[src/rtl/rc4_pkg.sv]
// rtl/rc4_pkg.sv - shared types and sizes for the RC4 decrypt loop
package rc4_pkg;

    localparam int MSG_LEN_DEF = 32;
    localparam int S_AW        = 8;
    localparam int MSG_AW      = 5;

    typedef enum logic [3:0] {
        ST_IDLE,
        ST_NEXT_I,
        ST_RD_SI,
        ST_WAIT_SI,
        ST_RD_SJ,
        ST_WAIT_SJ,
        ST_WR_SI,
        ST_WR_SJ,
        ST_RD_F,
        ST_WAIT_F,
        ST_WR_DR,
        ST_WAIT_ACK,
        ST_DONE
    } state_t;

endpackage

[src/rtl/rc4_decrypt_loop_if.sv]
// rtl/rc4_decrypt_loop_if.sv - control handshake and memory buses of the decrypt loop
interface rc4_decrypt_loop_if #(parameter int K_W = 6);
    import rc4_pkg::*;

    logic              go;
    logic              start_over;
    logic              compared_char;
    logic [S_AW-1:0]   s_addr;
    logic [7:0]        s_wrdata;
    logic              s_wren;
    logic [7:0]        s_rddata;
    logic [MSG_AW-1:0] rom_addr;
    logic [7:0]        rom_rddata;
    logic [MSG_AW-1:0] dr_addr;
    logic [7:0]        dr_wrdata;
    logic              dr_wren;
    logic [7:0]        char_out;
    logic              new_char;
    logic [K_W-1:0]    k;
    logic              done;

    modport master (
        input  go, start_over, compared_char, s_rddata, rom_rddata,
        output s_addr, s_wrdata, s_wren, rom_addr, dr_addr, dr_wrdata, dr_wren,
               char_out, new_char, k, done
    );

    modport slave (
        output go, start_over, compared_char, s_rddata, rom_rddata,
        input  s_addr, s_wrdata, s_wren, rom_addr, dr_addr, dr_wrdata, dr_wren,
               char_out, new_char, k, done
    );

endinterface

[src/rtl/rc4_decrypt_loop.sv]
// rtl/rc4_decrypt_loop.sv - RC4 PRGA: swap S[i]/S[j], XOR keystream with ROM, hand chars to checker
module rc4_decrypt_loop
    import rc4_pkg::*;
#(
    parameter int MSG_LEN = MSG_LEN_DEF,
    parameter int K_W     = 6
) (
    input  logic               clok,
    input  logic               reset,
    rc4_decrypt_loop_if.master bus
);

    localparam logic [K_W-1:0] K_LAST = K_W'(MSG_LEN);

    state_t         state;
    state_t         nxt;
    logic [7:0]     i_q;
    logic [7:0]     j_q;
    logic [7:0]     si_q;
    logic [7:0]     sj_q;
    logic [7:0]     char_q;
    logic [K_W-1:0] k_q;
    logic [K_W-1:0] k_inc;
    logic [7:0]     f_addr;

    assign k_inc  = k_q + K_W'(1);
    assign f_addr = si_q + sj_q;

    always_ff @(posedge clok) begin
        if (reset) begin
            state <= ST_IDLE;
        end else begin
            state <= nxt;
        end
    end

    // start_over outranks every other input, including a same-cycle go or accept
    always_comb begin
        nxt = state;
        if (bus.start_over) begin
            nxt = ST_IDLE;
        end else begin
            case (state)
                ST_IDLE:     if (bus.go) nxt = ST_NEXT_I;
                ST_NEXT_I:   nxt = ST_RD_SI;
                ST_RD_SI:    nxt = ST_WAIT_SI;
                ST_WAIT_SI:  nxt = ST_RD_SJ;
                ST_RD_SJ:    nxt = ST_WAIT_SJ;
                ST_WAIT_SJ:  nxt = ST_WR_SI;
                ST_WR_SI:    nxt = ST_WR_SJ;
                ST_WR_SJ:    nxt = ST_RD_F;
                ST_RD_F:     nxt = ST_WAIT_F;
                ST_WAIT_F:   nxt = ST_WR_DR;
                ST_WR_DR:    nxt = ST_WAIT_ACK;
                ST_WAIT_ACK: if (bus.compared_char) nxt = (k_inc == K_LAST) ? ST_DONE : ST_NEXT_I;
                ST_DONE:     if (bus.go) nxt = ST_NEXT_I;
                default:     nxt = ST_IDLE;
            endcase
        end
    end

    always_ff @(posedge clok) begin
        if (reset || bus.start_over) begin
            i_q    <= '0;
            j_q    <= '0;
            si_q   <= '0;
            sj_q   <= '0;
            char_q <= '0;
            k_q    <= '0;
        end else begin
            case (state)
                ST_IDLE, ST_DONE: begin
                    if (bus.go) begin
                        i_q <= '0;
                        j_q <= '0;
                        k_q <= '0;
                    end
                end
                ST_NEXT_I:  i_q <= i_q + 8'd1;
                ST_WAIT_SI: begin
                    si_q <= bus.s_rddata;
                    j_q  <= j_q + bus.s_rddata;
                end
                ST_WAIT_SJ: sj_q <= bus.s_rddata;
                ST_WAIT_F:  char_q <= bus.s_rddata ^ bus.rom_rddata;
                ST_WAIT_ACK: if (bus.compared_char) k_q <= k_inc;
                default: ;
            endcase
        end
    end

    // Addresses are held through the wait states so the read word stays aligned with its address
    always_comb begin
        bus.s_addr    = '0;
        bus.s_wrdata  = '0;
        bus.s_wren    = 1'b0;
        bus.rom_addr  = '0;
        bus.dr_addr   = '0;
        bus.dr_wrdata = '0;
        bus.dr_wren   = 1'b0;
        bus.new_char  = 1'b0;
        bus.done      = (state == ST_DONE);
        bus.char_out  = char_q;
        bus.k         = k_q;
        case (state)
            ST_RD_SI, ST_WAIT_SI: bus.s_addr = i_q;
            ST_RD_SJ, ST_WAIT_SJ: bus.s_addr = j_q;
            ST_WR_SI: begin
                bus.s_addr   = i_q;
                bus.s_wrdata = sj_q;
                bus.s_wren   = 1'b1;
            end
            ST_WR_SJ: begin
                bus.s_addr   = j_q;
                bus.s_wrdata = si_q;
                bus.s_wren   = 1'b1;
            end
            ST_RD_F, ST_WAIT_F: begin
                bus.s_addr   = f_addr;
                bus.rom_addr = k_q[MSG_AW-1:0];
            end
            ST_WR_DR: begin
                bus.dr_addr   = k_q[MSG_AW-1:0];
                bus.dr_wrdata = char_q;
                bus.dr_wren   = 1'b1;
                bus.new_char  = 1'b1;
            end
            default: ;
        endcase
    end

endmodule

[src/flat_wrapper.sv]
// flat-port wrapper written by rule: the top's interface ports become plain ports
module rc4_decrypt_loop_flat import rc4_pkg::*;
#(
    parameter int MSG_LEN = MSG_LEN_DEF,
    parameter int K_W     = 6
)
  (clok, reset, bus_go, bus_start_over, bus_compared_char, bus_s_rddata, bus_rom_rddata, bus_s_addr, bus_s_wrdata, bus_s_wren, bus_rom_addr, bus_dr_addr, bus_dr_wrdata, bus_dr_wren, bus_char_out, bus_new_char, bus_k, bus_done);
  rc4_decrypt_loop_if #(.K_W(K_W)) bus_i ();
  input  logic clok;
  input  logic reset;
  input wire logic [$bits(bus_i.go)-1:0] bus_go;
  input wire logic [$bits(bus_i.start_over)-1:0] bus_start_over;
  input wire logic [$bits(bus_i.compared_char)-1:0] bus_compared_char;
  input wire logic [$bits(bus_i.s_rddata)-1:0] bus_s_rddata;
  input wire logic [$bits(bus_i.rom_rddata)-1:0] bus_rom_rddata;
  output wire logic [$bits(bus_i.s_addr)-1:0] bus_s_addr;
  output wire logic [$bits(bus_i.s_wrdata)-1:0] bus_s_wrdata;
  output wire logic [$bits(bus_i.s_wren)-1:0] bus_s_wren;
  output wire logic [$bits(bus_i.rom_addr)-1:0] bus_rom_addr;
  output wire logic [$bits(bus_i.dr_addr)-1:0] bus_dr_addr;
  output wire logic [$bits(bus_i.dr_wrdata)-1:0] bus_dr_wrdata;
  output wire logic [$bits(bus_i.dr_wren)-1:0] bus_dr_wren;
  output wire logic [$bits(bus_i.char_out)-1:0] bus_char_out;
  output wire logic [$bits(bus_i.new_char)-1:0] bus_new_char;
  output wire logic [$bits(bus_i.k)-1:0] bus_k;
  output wire logic [$bits(bus_i.done)-1:0] bus_done;
  assign bus_i.go = bus_go;
  assign bus_i.start_over = bus_start_over;
  assign bus_i.compared_char = bus_compared_char;
  assign bus_i.s_rddata = bus_s_rddata;
  assign bus_i.rom_rddata = bus_rom_rddata;
  assign bus_s_addr = bus_i.s_addr;
  assign bus_s_wrdata = bus_i.s_wrdata;
  assign bus_s_wren = bus_i.s_wren;
  assign bus_rom_addr = bus_i.rom_addr;
  assign bus_dr_addr = bus_i.dr_addr;
  assign bus_dr_wrdata = bus_i.dr_wrdata;
  assign bus_dr_wren = bus_i.dr_wren;
  assign bus_char_out = bus_i.char_out;
  assign bus_new_char = bus_i.new_char;
  assign bus_k = bus_i.k;
  assign bus_done = bus_i.done;
  rc4_decrypt_loop #(.MSG_LEN(MSG_LEN), .K_W(K_W)) u_core (.clok(clok), .reset(reset), .bus(bus_i));
endmodule
[config.mk]
export PLATFORM = ihp-sg13g2
export DESIGN_NAME = rc4_decrypt_loop_flat
export DESIGN_NICKNAME = d
export VERILOG_FILES = /design/src/rtl/rc4_pkg.sv /design/src/rtl/rc4_decrypt_loop_if.sv /design/src/rtl/rc4_decrypt_loop.sv /design/src/flat_wrapper.sv
export SDC_FILE = /design/constraint.sdc
export NUM_CORES = 1
export LEC_CHECK = 0
export BUFFER_PORTS_ARGS = -buffer_cell sg13g2_buf_4
export CORE_MARGIN = 25
export CORE_UTILIZATION = 35
export DETAILED_ROUTE_END_ITERATION = 8
export GPL_TIMING_DRIVEN = 0
export HOLD_SLACK_MARGIN = 0.02
export SETUP_SLACK_MARGIN = 0.5
export SLEW_MARGIN = 20
export SYNTH_ARGS = -nofsm -noshare
export SYNTH_HDL_FRONTEND = slang
export SYNTH_SLANG_ARGS = --single-unit
[constraint.sdc]
create_clock -name clok -period 1.9 [get_ports clok]
set_input_delay 0.19 -clock clok [delete_from_list [all_inputs] [get_ports clok]]
set_output_delay 0.19 -clock clok [all_outputs]
set_load 0.01 [all_outputs]
Word-level counts from Yosys, hierarchy flattened
Cells that the tools add are included.
Widths: inputs -> output; s select.
{"block": "word_totals", "input_bits": 21, "word_cells": 59, "ff_bits": 50, "output_inout_bits": 52}
{"block": "classes", "muxes": 17, "bitwise": 1, "reduce_logical": 15, "n_eq_ne": 15, "addsub": 4}
{"cell": "$pmux 4 s12", "count": 1}
{"cell": "$pmux 8 s2", "count": 3}
{"cell": "$pmux 8 s3", "count": 1}
{"cell": "$eq 4x4->1 const B", "count": 5}
{"cell": "$add 8x8->8", "count": 2}
{"cell": "$eq 4x3->1 const B", "count": 4}
{"cell": "$mux 8", "count": 2}
{"cell": "$mux 4", "count": 3}
{"cell": "$mux 6", "count": 2}
{"cell": "$pmux 6 s2", "count": 1}
{"cell": "$mux 5", "count": 2}
{"cell": "$add 8x1->8 const B", "count": 1}
{"cell": "$eq 4x2->1 const B", "count": 2}
{"cell": "$reduce_or 2->1", "count": 4}
{"cell": "$xor 8x8->8", "count": 1}
{"cell": "$add 6x1->6 const B", "count": 1}
{"cell": "$eq 6x6->1 const B", "count": 1}
{"cell": "$reduce_and 2->1", "count": 3}
{"cell": "$reduce_bool 2->1", "count": 3}
{"cell": "$reduce_or 3->1", "count": 2}
{"cell": "$eq 4x1->1 const B", "count": 1}
{"cell": "$logic_not 4->1", "count": 1}
{"cell": "$reduce_and 3->1", "count": 1}
{"cell": "$mux 1", "count": 2}
{"cell": "other kinds (3)", "count": 3}

Depth between registers and ports, before layout
Gate-level depths: netlist of the first run.
{"block": "logic_depth", "word_depth": 5, "depth_mapped": 9, "ltp_nobuf": 7}

Least setup slack after synthesis of the first run
No wires, ideal clock.
{"block": "synth_timing", "kind": "reg-to-reg", "from": "reg u_core.state[3]", "to": "reg u_core.k_q[3], in the netlist u_core.bus.k[3]", "t_arrival_ns": 1.173, "path_buffers": 1, "path_stages_with_launch": 9, "required_time_ns": 1.776, "path_slack_ns": 0.603, "path_cell_list": "dfrbpq_1 > buf_8 > nor2b_2 > nor4_2 > a21o_2 > and4_2 > nand2_2 > xor2_1 > nor2_1"}
{"block": "synth_between", "elab_chain_len": 4, "elab_cells_between_ends": 9, "cone_classes": "eq/ne: 4; mux: 1; reduce/logical: 4"}
{"item": "start: declaration", "line": "rc4_decrypt_loop.sv:15", "rtl": "state_t state;"}
{"item": "start signal: assignment", "line": "rc4_decrypt_loop.sv:33", "rtl": "state <= nxt;"}
{"item": "$eq 4x4->1 / $logic_not 4->1 (equally long branches)", "line": "rc4_decrypt_loop.sv:71", "rtl": "case (state)"}
{"item": "$reduce_or 2->1 (no source line)"}
{"item": "$ne 2x1->1 (no source line) / $reduce_bool 2->1 (equally long branches)"}
{"item": "$reduce_and 3->1 (no source line)"}
{"item": "end signal: assignment", "line": "rc4_decrypt_loop.sv:86", "rtl": "ST_WAIT_ACK: if (bus.compared_char) k_q <= k_inc;"}
{"item": "end: declaration", "line": "rc4_decrypt_loop.sv:22", "rtl": "logic [K_W-1:0] k_q;"}
Several ways; a longest one is shown, not always the timed one.
A chain may end at the register's enable or synchronous reset.

Final worst setup path of the first run
{"block": "layout_timing", "from": "reg u_core.si_q[1]", "to": "out bus_s_addr[5]"}
{"block": "layout_between", "elab_chain_len": 2}
{"item": "start: declaration", "line": "rc4_decrypt_loop.sv:19", "rtl": "logic [7:0] si_q;"}
{"item": "start signal: assignment", "line": "rc4_decrypt_loop.sv:81", "rtl": "si_q <= bus.s_rddata;"}
{"item": "$add 8x8->8", "line": "rc4_decrypt_loop.sv:27", "rtl": "assign f_addr = si_q + sj_q;"}
{"item": "$pmux 8 s3", "line": "rc4_decrypt_loop.sv:105", "rtl": "case (state)"}
{"item": "end: declaration", "line": "flat_wrapper.sv:16", "rtl": "output wire logic [$bits(bus_i.s_addr)-1:0] bus_s_addr;"}
Every way passes these cells.

==> metrics.cfg, run 1 <==
[floorplan]
die_height_um = 186
die-width_um = 186
fp.dieArea_mm2 = 0.0347
core_area_mm2 = 0.0179
rows = 35
ios = 73
start_util = 0.362
tap_cells = 0

[synthesis]
synthTopCellsByCount = nor2_1, nand2_1, a21oi_1, dfrbpq_1, o21ai_1
yosys-top-cells-area = dfrbpq_1, a21oi_1, nor2_1
yosysUniqueCellTypes = 34
synth_cells = 487
synth_area_mm2 = 0.00649
yosysTopAreaCellShare = 0.377
synth.most_common_cell = nor2_1
synth_ff_type = dfrbpq_1
avgSynthCellArea_um2 = 13.3
synth_warnings = 1
yosysTopAreaCell = dfrbpq_1
ys_seq_elements = 50
yosysSeqAreaShare = 0.377

[placement]
gp_congestion = 0.525
dp_slack_ns = 0.183
place_hpwl_mm = 13.4
postPlaceCellArea_mm2 = 0.00796
port_buffers = 65

[sta]
rsz0062_at_grt = yes
tns_ns = 0
slew-limit-headroom = 0.890
post-route-period-util = 0.839
setup_ws_ns = 0.306
worstMarginPinSlew_ns = 0.275
drv_slew = 0
setup_viol = 0
period_minus_slack_ns = 1.59
finalClockSkew_ns = 0.00995
hold_violations = 0
drv_fanout = 0
fmax_ghz = 0.628

[detailed_routing]
drc = 0
routed_wl_mm = 18.5
wl_per_cell_um = 26.4
vias = 4081
ant_nets = 0
viasPerCell = 5.81
drt_iter0_markers = 228
dr.pass1.iters = 5

[power]
p_comb_frac = 0.092
irDropWorstVdd_mv = 6.43
sw_frac_of_total = 0.178
clkPwrFrac = 0.215
leakagePower_nw = 597
p_seq_frac = 0.693
p_sw_uw = 365
total_power_mw = 2.05
p_int_mw = 1.69
p_per_area_mw_per_mm2 = 216

[grt]
grt_pass1_wl_mm = 26.7
grt_max_degree = 9
grt_use_total = 0.0687
grt_antenna_before_repair = 0
grt_pass1_vias = 3921
grt_overflow_total = 0

[clock_tree]
cts.clk_slew.worst_paths_ns = 0.05
cts_tree = done
cts_num_sinks = 50
clk_path_buf_depth = 2
cts_buffers = 9
ctsRootBufferMaster = buf_4
htreeDepth = 3
cts_hold_buf = 0
clk_latency_ns = 0.24

[setup_path]
path_max_fanout = 4
path_class = reg -> out
start_kind = register
crit_required_ns = 1.71
cp_cell_sequence = buf_8 -> a22oi_1 -> nor2_2 -> a221oi_1 -> o21ai_1 -> o21ai_1 -> xnor2_1 -> a21o_1 -> buf_8
critPathMaxStageDelay_ns = 0.19
end_kind = output pin
crit_buf_inv = 2
crit_slowest_cell = dfrbpq_1
rrSetupSlack_ns = 0.51
arrival_ns = 1.40
critical_path.top_delay_family = compound AO/OA/AOI/OAI gates

[finish]
multi_input_area_mm2 = 0.00377
fillers = 1010
fin_util = 0.532
nNetsFinal = 719
final_layout_size_suffix_gt1_frac = 0.249
stdcell_area_mm2 = 0.00952
seqCellArea_mm2 = 0.00246
syn2layout_area_growth_pct = 46.7
num_antenna_cells = 0

[run]
maxCapViolations = 0

[min_path]
hold_class = in -> reg

[status]
status = complete, no violations

## power groups by stage
stage               sequential [mW]  clock [mW]  combinational, mW
detailed placement             1.44           0              0.138
global placement               1.44           0              0.127
finish                         1.42       0.441              0.189
floorplan                      1.44           0             0.0839
global route                   1.42       0.491              0.205
CTS                            1.42       0.456              0.154
## metal layers
layer / wire length, µm / GRT usage / share of wire / vias to the layer above
Metal5: 0 / 0 / 0 / -
Metal4: 1140 / 0.00118 / 0.062 / 0
Metal3: 7910 / 0.108 / 0.43 / 196
Metal2: 9480 / 0.173 / 0.51 / 1821
Metal1: - / - / - / 2064
## cells in the final DEF, fill, tap and decap left out, drive strengths merged, types with 11 or more instances in the layout
cell type  instances
a21oi             58
a22oi             15
and2              28
buf              200
dfrbpq            50
inv               22
nand2             64
nand3             12
nor2              66
nor2b             11
nor3              13
o21ai             32
tiehi             50
xnor2             20
## stage by stage
stage / std cells / hold WS (ns)
after global routing: 702 / 0.136
final: 702 / 0.155
after floorplan: 536 / 0.288
after global placement: 601 / 0.307
after CTS: 665 / 0.147
after detailed placement: 624 / 0.318
## worst reg2reg max path: stages (launching register included)
cell	delay, ns
dfrbpq_2	0.21
buf_8	0.08
buf_1	0.08
nor2b_1	0.23
and2_1	0.16
buf_1	0.16
a21oi_2	0.10
a21o_1	0.13
a21oi_1	0.08
nor2_1	0.04
## layout make-up
cell class | instances | share of cell area
plain buffers | 40 | 0.0581
inverters | 16 | 0.00934
multi-input cells | 380 | 0.396
clock buffers | 9 | 0.0137
clock inverters | 6 | 0.00343
flip-flops and latches | 50 | 0.258
repair buffers | 151 | 0.223
tie cells | 50 | 0.0381
## repair_timing
action                                  CTS  global route
pin swaps                                18            31
endpoints found under the setup margin   72            60
gates resized for setup                  79            54
setup buffers                            26            37
## final timing paths
| kind | from | endpoint | cells past startpoint |
|---|---|---|---|
| min reg2reg | u_core.bus.char_out[7]$_SDFFE_PP0P_ | u_core.bus.char_out[7]$_SDFFE_PP0P_ | 2 |
| max reg2reg | u_core.state[1]$_SDFFE_PP0P_ | u_core.i_q[3]$_SDFFE_PP0P_ | 9 |
| max | u_core.si_q[1]$_SDFFE_PP0P_ | bus_s_addr[5] | 9 |
| min | bus_s_rddata[7] | u_core.sj_q[7]$_SDFFE_PP0P_ | 3 |
## cells by family after synthesis
family / synth area share
other cells: 0.00112
compound gates: 0.184
simple gates: 0.296
mux: 0.00839
xor+xnor: 0.0671
buf+inv: 0.0657
flops: 0.377
## sequential cells by signal, indices dropped and copies added (netlist names)
| register | cells |
|---|---|
| u_core.i_q | 8 |
| u_core.sj_q | 8 |
| u_core.si_q | 8 |
| u_core.j_q | 8 |
| u_core.state | 4 |
| u_core.bus.char_out | 8 |
| u_core.bus.k | 6 |
No activity file was read; power rests on OpenSTA's default activity.
==> run 2: changes to the inputs <==
==> constraint.sdc (replaced) <==
create_clock -name clok -period 1.29 [get_ports clok]
set_input_delay 0.129 -clock clok [delete_from_list [all_inputs] [get_ports clok]]
set_output_delay 0.129 -clock clok [all_outputs]
set_load 0.01 [all_outputs]
==> run 2 against run 1 <==
Compared with the run above:
- clock power grew 54%
- critical path type unchanged
- total power grew 52%
- register-to-register slack worse by 0.68 ns
- sequential cell count unchanged
- critical endpoint unchanged
- cell area grew 13%
- die area unchanged
- the run now ends with negative setup slack unresolved
- sequential share of layout area is 2.8 points lower
- first-iteration DRC count grew 12%
- sequential power increased by 48%
- count of clock-buffer cells in the layout grew 1
==> metrics.cfg, run 2 (synthesis gave the netlist of run 1 again) <==
[detailed_routing]
wl_metal3_mm = 8.49  ; was 7.91 mm
metal4WireLength_mm = 1.44  ; was 1.14 mm
vias = 4302  ; was 4081
drt_iter0_markers = 256  ; was 228
ant_nets = 0  ; unchanged
viasPerCell = 6.00  ; was 5.81
routed_wl_mm = 20.6  ; was 18.5 mm
drc = 0  ; unchanged
route.layer.metal2.wl_mm = 10.7  ; was 9.48 mm
wl_per_cell_um = 28.8  ; was 26.4 µm
dr.pass1.iters = 4  ; was 5

[sta]
drv_slew = 0  ; unchanged
setup_ws_ns = -0.229  ; was 0.306 ns
rsz0062_at_grt = yes  ; unchanged
fin_worst_hold_slack_ns = 0.0653  ; was 0.155 ns
hold_violations = 0  ; unchanged
post-route-period-util = 1.18
finalClockSkew_ns = 0.0120  ; was 0.00995 ns
drv_fanout = 0  ; unchanged
setup_viol = 68  ; was 0
worstMarginPinSlew_ns = 0.318  ; was 0.275 ns
fmax_ghz = 0.658
period_minus_slack_ns = 1.52
slew-limit-headroom = 0.873  ; was 0.890

[finish]
final_cell_mix = buf_1, buf_4, buf_8  ; was buf_1, buf_4, nor2_1
layout_commonest_cell = buf_1  ; unchanged
syn2layout_area_growth_pct = 65.4  ; was 46.7%
nNetsFinal = 733  ; was 719
fin_util = 0.599  ; was 0.532
stdcell_area_mm2 = 0.0107  ; was 0.00952 mm²
final_layout_size_suffix_gt1_frac = 0.396  ; was 0.249
num_antenna_cells = 0  ; unchanged

[power]
total_power_mw = 3.13  ; was 2.05 mW
irDropWorstVdd_mv = 12.9  ; was 6.43 mV
p_per_area_mw_per_mm2 = 291  ; was 216 mW/mm²
leakagePower_nw = 560  ; was 597 nW

[clock_tree]
cts.clk_slew.worst_paths_ns = 0.05  ; about the same
clk_latency_ns = 0.25  ; was 0.24 ns
cts_num_sinks = 50  ; unchanged
cts_tree = done  ; unchanged
cts_buffers = 9  ; unchanged
htreeDepth = 3  ; unchanged
clk_path_buf_depth = 2  ; unchanged
cts_hold_buf = 0  ; unchanged
ctsRootBufferMaster = buf_4  ; unchanged

[setup_path]
end_kind = output pin  ; unchanged
path_max_fanout = 5  ; was 4
arrival_ns = 1.39  ; was 1.40 ns
start_kind = register  ; unchanged
path_class = reg -> out  ; unchanged
crit_required_ns = 1.16  ; was 1.71 ns

[placement]
postPlaceCellArea_mm2 = 0.00834  ; was 0.00796 mm²
gp_congestion = 0.532  ; was 0.525
port_buffers = 65  ; unchanged
place_hpwl_mm = 13.8  ; was 13.4 mm
dp_slack_ns = -0.443  ; was 0.183 ns

[floorplan]
ios = 73  ; unchanged
start_util = 0.362  ; unchanged
fp.dieArea_mm2 = 0.0347  ; unchanged
die-width_um = 186  ; unchanged
tap_cells = 0  ; unchanged
rows = 35  ; unchanged
core_area_mm2 = 0.0179  ; unchanged
die_height_um = 186  ; unchanged

[grt]
grt_antenna_before_repair = 0  ; unchanged
grt_use_total = 0.0760  ; was 0.0687
grt_max_degree = 9  ; unchanged
grt_pass1_wl_mm = 29.1  ; was 26.7 mm
grt_pass1_vias = 4085  ; was 3921
grt_overflow_total = 0  ; unchanged

[run]
maxCapViolations = 0  ; unchanged

[status]
status = finished, violations left  ; was complete, no violations
violations = negative setup slack

[min_path]
hold_class = in -> reg  ; unchanged

[run 2: changes by cell type in the layout (fill, tap and decap cells not counted), moves of 9 or more]
cell     change
a21oi_1     -30
a21oi_2     +30
nor2_1      -23
nor2_2      +23
buf_8       +20
nand2_1     -20
nand2_2     +20
buf_1       -18
buf_16      +13
buf_2        +9
buf_4        -9
[run 2: stage by stage]
step | TNS, ns | std cells
finish | -7.76 | 717
floorplan | 0 | 536
detailed placement | -14.20 | 624
global route | -12.86 | 717
global placement | -0.800 | 601
CTS | -3.68 | 702
[run 2: critical path, stage by stage (launching register included)]
cell and delay, ns:
dfrbpq_1 0.19, buf_8 0.08, a22oi_1 0.11, nor3_1 0.07
nand2b_1 0.11, a21o_1 0.13, o21ai_1 0.13, xnor2_1 0.12
a21o_1 0.13, buf_8 0.08
[run 2: area by class of cell]
| class | instances | area (µm²) |
|---|---|---|
| multi-input combinational | 380 | 4080 |
| clock buffer | 10 | 138 |
| buffer | 40 | 675 |
| sequential | 50 | 2470 |
| inverter | 16 | 98.0 |
| tie | 50 | 363 |
| clock inverter | 6 | 32.7 |
| fill | 913 | 7170 |
| timing repair buffer | 165 | 2880 |
[run 2: path summary, 6_finish.rpt]
kind | startpoint | to | slack (ns) | depth (start not counted)
worst min register to register | u_core.bus.char_out[6]$_SDFFE_PP0P_ | u_core.bus.char_out[6]$_SDFFE_PP0P_ | 0.32 | 2
worst min-delay path | bus_s_rddata[0] | u_core.sj_q[0]$_SDFFE_PP0P_ | 0.07 | 3
worst max register to register | u_core.state[2]$_SDFFE_PP0P_ | u_core.state[3]$_SDFFE_PP0P_ | -0.17 | 13
worst max-delay path | u_core.si_q[1]$_SDFFE_PP0P_ | bus_s_addr[5] | -0.23 | 9
[run 2: metal layers]
layer	track usage	vias to the layer above	part of all wire
Metal1	-	2095	-
Metal2	0.194	1982	0.52
Metal3	0.114	221	0.41
Metal4	0.00472	4	0.070
Metal5	0	-	0.00078
[run 2: power breakdown]
| group | internal (mW) | switching, mW |
|---|---|---|
| clock | 0.281 | 0.397 |
| combinational | 0.165 | 0.187 |
| sequential | 2.09 | 0.00313 |
[run 2: what timing repair did]
action | 4_1_cts | 5_1_grt
setup buffers | 62 | 15
endpoints found under the setup margin | 88 | 91
hold endpoints to repair | 0 | 0
gates resized for setup | 146 | 76
pin swaps | 58 | 31
==> run 3: changes to the inputs <==
--- a/config.mk
+++ b/config.mk
@@ -7,10 +7,11 @@
 export LEC_CHECK = 0
 export BUFFER_PORTS_ARGS = -buffer_cell sg13g2_buf_4
 export CORE_MARGIN = 25
-export CORE_UTILIZATION = 35
+export CORE_UTILIZATION = 52
 export DETAILED_ROUTE_END_ITERATION = 8
 export GPL_TIMING_DRIVEN = 0
 export HOLD_SLACK_MARGIN = 0.02
+export PLACE_DENSITY = 0.79
 export SETUP_SLACK_MARGIN = 0.5
 export SLEW_MARGIN = 20
 export SYNTH_ARGS = -nofsm -noshare
==> run 3 against run 2 <==
Compared with the run above:
- the flow still finishes with violations (negative setup slack)
- count of clock-buffer cells in the layout stayed put
- setup slack worse by 0.24 ns
- clock power is 3.4% higher
- non-clock buffer count is 16 higher
- critical endpoint is now bus_s_addr[6]
==> metrics.cfg, run 3 (synthesis gave the netlist of run 1 again) <==
[detailed_routing]
viasPerCell = 6.80  ; was 6.00
wl_per_cell_um = 33.2  ; was 28.8 µm
drt_iter0_markers = 568  ; was 256
route.layer.metal2.wl_mm = 11.8  ; was 10.7 mm
vias = 4984  ; was 4302
dr.pass1.iters = 5  ; was 4
metal4WireLength_mm = 3.71  ; was 1.44 mm
wl_metal3_mm = 8.73  ; was 8.49 mm
routed_wl_mm = 24.3  ; was 20.6 mm
ant_nets = 0  ; unchanged
drc = 0  ; unchanged

[finish]
final_cell_mix = buf_1, buf_8, buf_4  ; was buf_1, buf_4, buf_8
final_layout_size_suffix_gt1_frac = 0.422  ; was 0.396
nNetsFinal = 749  ; was 733
num_antenna_cells = 0  ; unchanged
syn2layout_area_growth_pct = 69.2  ; was 65.4%
layout_commonest_cell = buf_1  ; unchanged

[setup_path]
crit_slowest_cell = a221oi_1  ; was dfrbpq_1
startpoint = u_core.si_q[2]$_SDFFE_PP0P_  ; was u_core.si_q[1]$_SDFFE_PP0P_
arrival_ns = 1.63  ; was 1.39 ns
end_kind = output pin  ; unchanged
start_kind = register  ; unchanged
crit_required_ns = 1.16  ; about the same
path_max_fanout = 6  ; was 5
cp_cell_sequence = buf_8 -> and2_2 -> a21oi_1 -> o21ai_1 -> a221oi_1 -> nor2_2 -> xnor2_1 -> a21o_1 -> buf_4  ; was buf_8 -> a22oi_1 -> nor3_1 -> nand2b_1 -> a21o_1 -> o21ai_1 -> xnor2_1 -> a21o_1 -> buf_8
critPathMaxStageDelay_ns = 0.28  ; was 0.19 ns
path_class = reg -> out  ; unchanged
crit_buf_inv = 2  ; unchanged
r2r-start = u_core.state[2]$_SDFFE_PP0P_  ; unchanged
critical_path.top_delay_family = compound AO/OA/AOI/OAI gates  ; unchanged

[min_path]
hold_class = in -> reg  ; unchanged
hold_start = bus_s_rddata[1]  ; was bus_s_rddata[0]

[sta]
drv_slew = 0  ; unchanged
slew-limit-headroom = 0.889  ; was 0.873
drv_fanout = 0  ; unchanged
post-route-period-util = 1.36  ; was 1.18
rsz0062_at_grt = yes  ; unchanged
finalClockSkew_ns = 0.0136  ; was 0.0120 ns
setup_ws_ns = -0.464  ; was -0.229 ns
fin_worst_hold_slack_ns = 0.0634  ; was 0.0653 ns
period_minus_slack_ns = 1.75  ; was 1.52 ns
setup_viol = 87  ; was 68
worstMarginPinSlew_ns = 0.278  ; was 0.318 ns
fmax_ghz = 0.570  ; was 0.658 GHz
hold_violations = 0  ; unchanged

[clock_tree]
htreeDepth = 3  ; unchanged
cts.clk_slew.worst_paths_ns = 0.06  ; was 0.05 ns
cts_tree = done  ; unchanged
clk_latency_ns = 0.25  ; about the same
cts_num_sinks = 50  ; unchanged
cts_buffers = 9  ; unchanged
clk_path_buf_depth = 2  ; unchanged
ctsRootBufferMaster = buf_4  ; unchanged

[power]
sw_frac_of_total = 0.198  ; was 0.188
p_int_mw = 2.54  ; about the same
leakagePower_nw = 221  ; was 560 nW
p_sw_uw = 627  ; was 587 µW
p_comb_frac = 0.117  ; was 0.113
p_seq_frac = 0.662  ; was 0.670
clkPwrFrac = 0.221  ; was 0.217
irDropWorstVdd_mv = 7.82  ; was 12.9 mV
p_per_area_mw_per_mm2 = 288  ; was 291 mW/mm²

[placement]
gp_congestion = 0.497  ; was 0.532
dp_slack_ns = -0.444  ; was -0.443 ns
port_buffers = 65  ; unchanged
place_hpwl_mm = 12.6  ; was 13.8 mm

[grt]
grt_util_metal4 = 0.0108  ; was 0.00472
grt_pass1_vias = 4267  ; was 4085
grt_use_metal3 = 0.135  ; was 0.114
grt_overflow_total = 0  ; unchanged
grt_pass1_wl_mm = 30.5  ; was 29.1 mm
grt_antenna_before_repair = 0  ; unchanged
busiest_layer = Metal2  ; unchanged
grtUsagemetal2 = 0.288  ; was 0.194
grt_max_degree = 9  ; unchanged
grt_use_total = 0.103  ; was 0.0760

[run]
maxCapViolations = 0  ; unchanged

[floorplan]
die-width_um = 162  ; was 186 µm
rows = 29  ; was 35
die_height_um = 162  ; was 186 µm
core_area_mm2 = 0.0122  ; was 0.0179 mm²
ios = 73  ; unchanged
fp.dieArea_mm2 = 0.0262  ; was 0.0347 mm²
start_util = 0.534  ; was 0.362
tap_cells = 0  ; unchanged

[status]
violations = negative setup slack  ; unchanged
status = finished, violations left  ; unchanged

-- run 3: cell count changes in the layout (fill, tap and decap cells not counted), sizes merged --
cell / change
buf: +16
-- run 3: power by group through the flow --
stage	Sequential, mW	Combinational (mW)	Clock, mW
3_3_place_gp	2.13	0.205	0
2_1_floorplan	2.13	0.144	0
5_1_grt	2.09	0.389	0.763
6_report	2.10	0.369	0.701
3_5_place_dp	2.13	0.218	0
4_1_cts	2.10	0.292	0.670
-- run 3: what timing repair did --
action / in CTS / in global routing
hold buffers: 0 / 0
setup buffers: 64 / 29
endpoints found under the setup margin: 88 / 92
pin swaps: 66 / 45
gates resized for setup: 168 / 83
endpoints found under the hold margin: 0 / 0
-- run 3: worst paths after layout --
kind / to / slack [ns] / cells after the start
min reg2reg: u_core.bus.char_out[1]$_SDFFE_PP0P_ / 0.32 / 2
max reg2reg: u_core.bus.k[3]$_SDFFE_PP0P_ / -0.43 / 12
min: u_core.si_q[1]$_SDFFE_PP0P_ / 0.06 / 3
max: bus_s_addr[6] / -0.46 / 9
-- run 3: per-stage QoR --
stage | cell area [µm²] | setup TNS (ns) | std cells | power [mW] | utilization
global placement | 8170 | -0.543 | 601 | 2.33 | 0.672
detailed placement | 8340 | -12.19 | 624 | 2.35 | 0.686
finish | 11000 | -20.25 | 733 | 3.17 | 0.903
floorplan | 7230 | 0 | 536 | 2.27 | -
global route | 11000 | -25.36 | 733 | 3.24 | 0.903
CTS | 10200 | -5.02 | 704 | 3.06 | 0.838
-- run 3: layer usage --
layer | vias up | part of all wire
Metal1 | 2123 | -
Metal2 | 2334 | 0.48
Metal5 | - | 0.0044
Metal4 | 25 | 0.15
Metal3 | 502 | 0.36
-- run 3: tightest hold or removal path, delay by kind of cell --
kind            cells  cell delay, ns
compound gates      1            0.04
buf+inv             1            0.07
simple gates        1            0.04
-- run 3: cell type report --
type                       instances  area [µm²]
tie                               50         363
timing repair buffer             181        3030
inverter                          16        94.3
clock buffer                      10         138
clock inverter                     6        32.7
fill                             302        1180
buffer                            40         691
sequential                        50        2470
multi-input combinational        380        4160
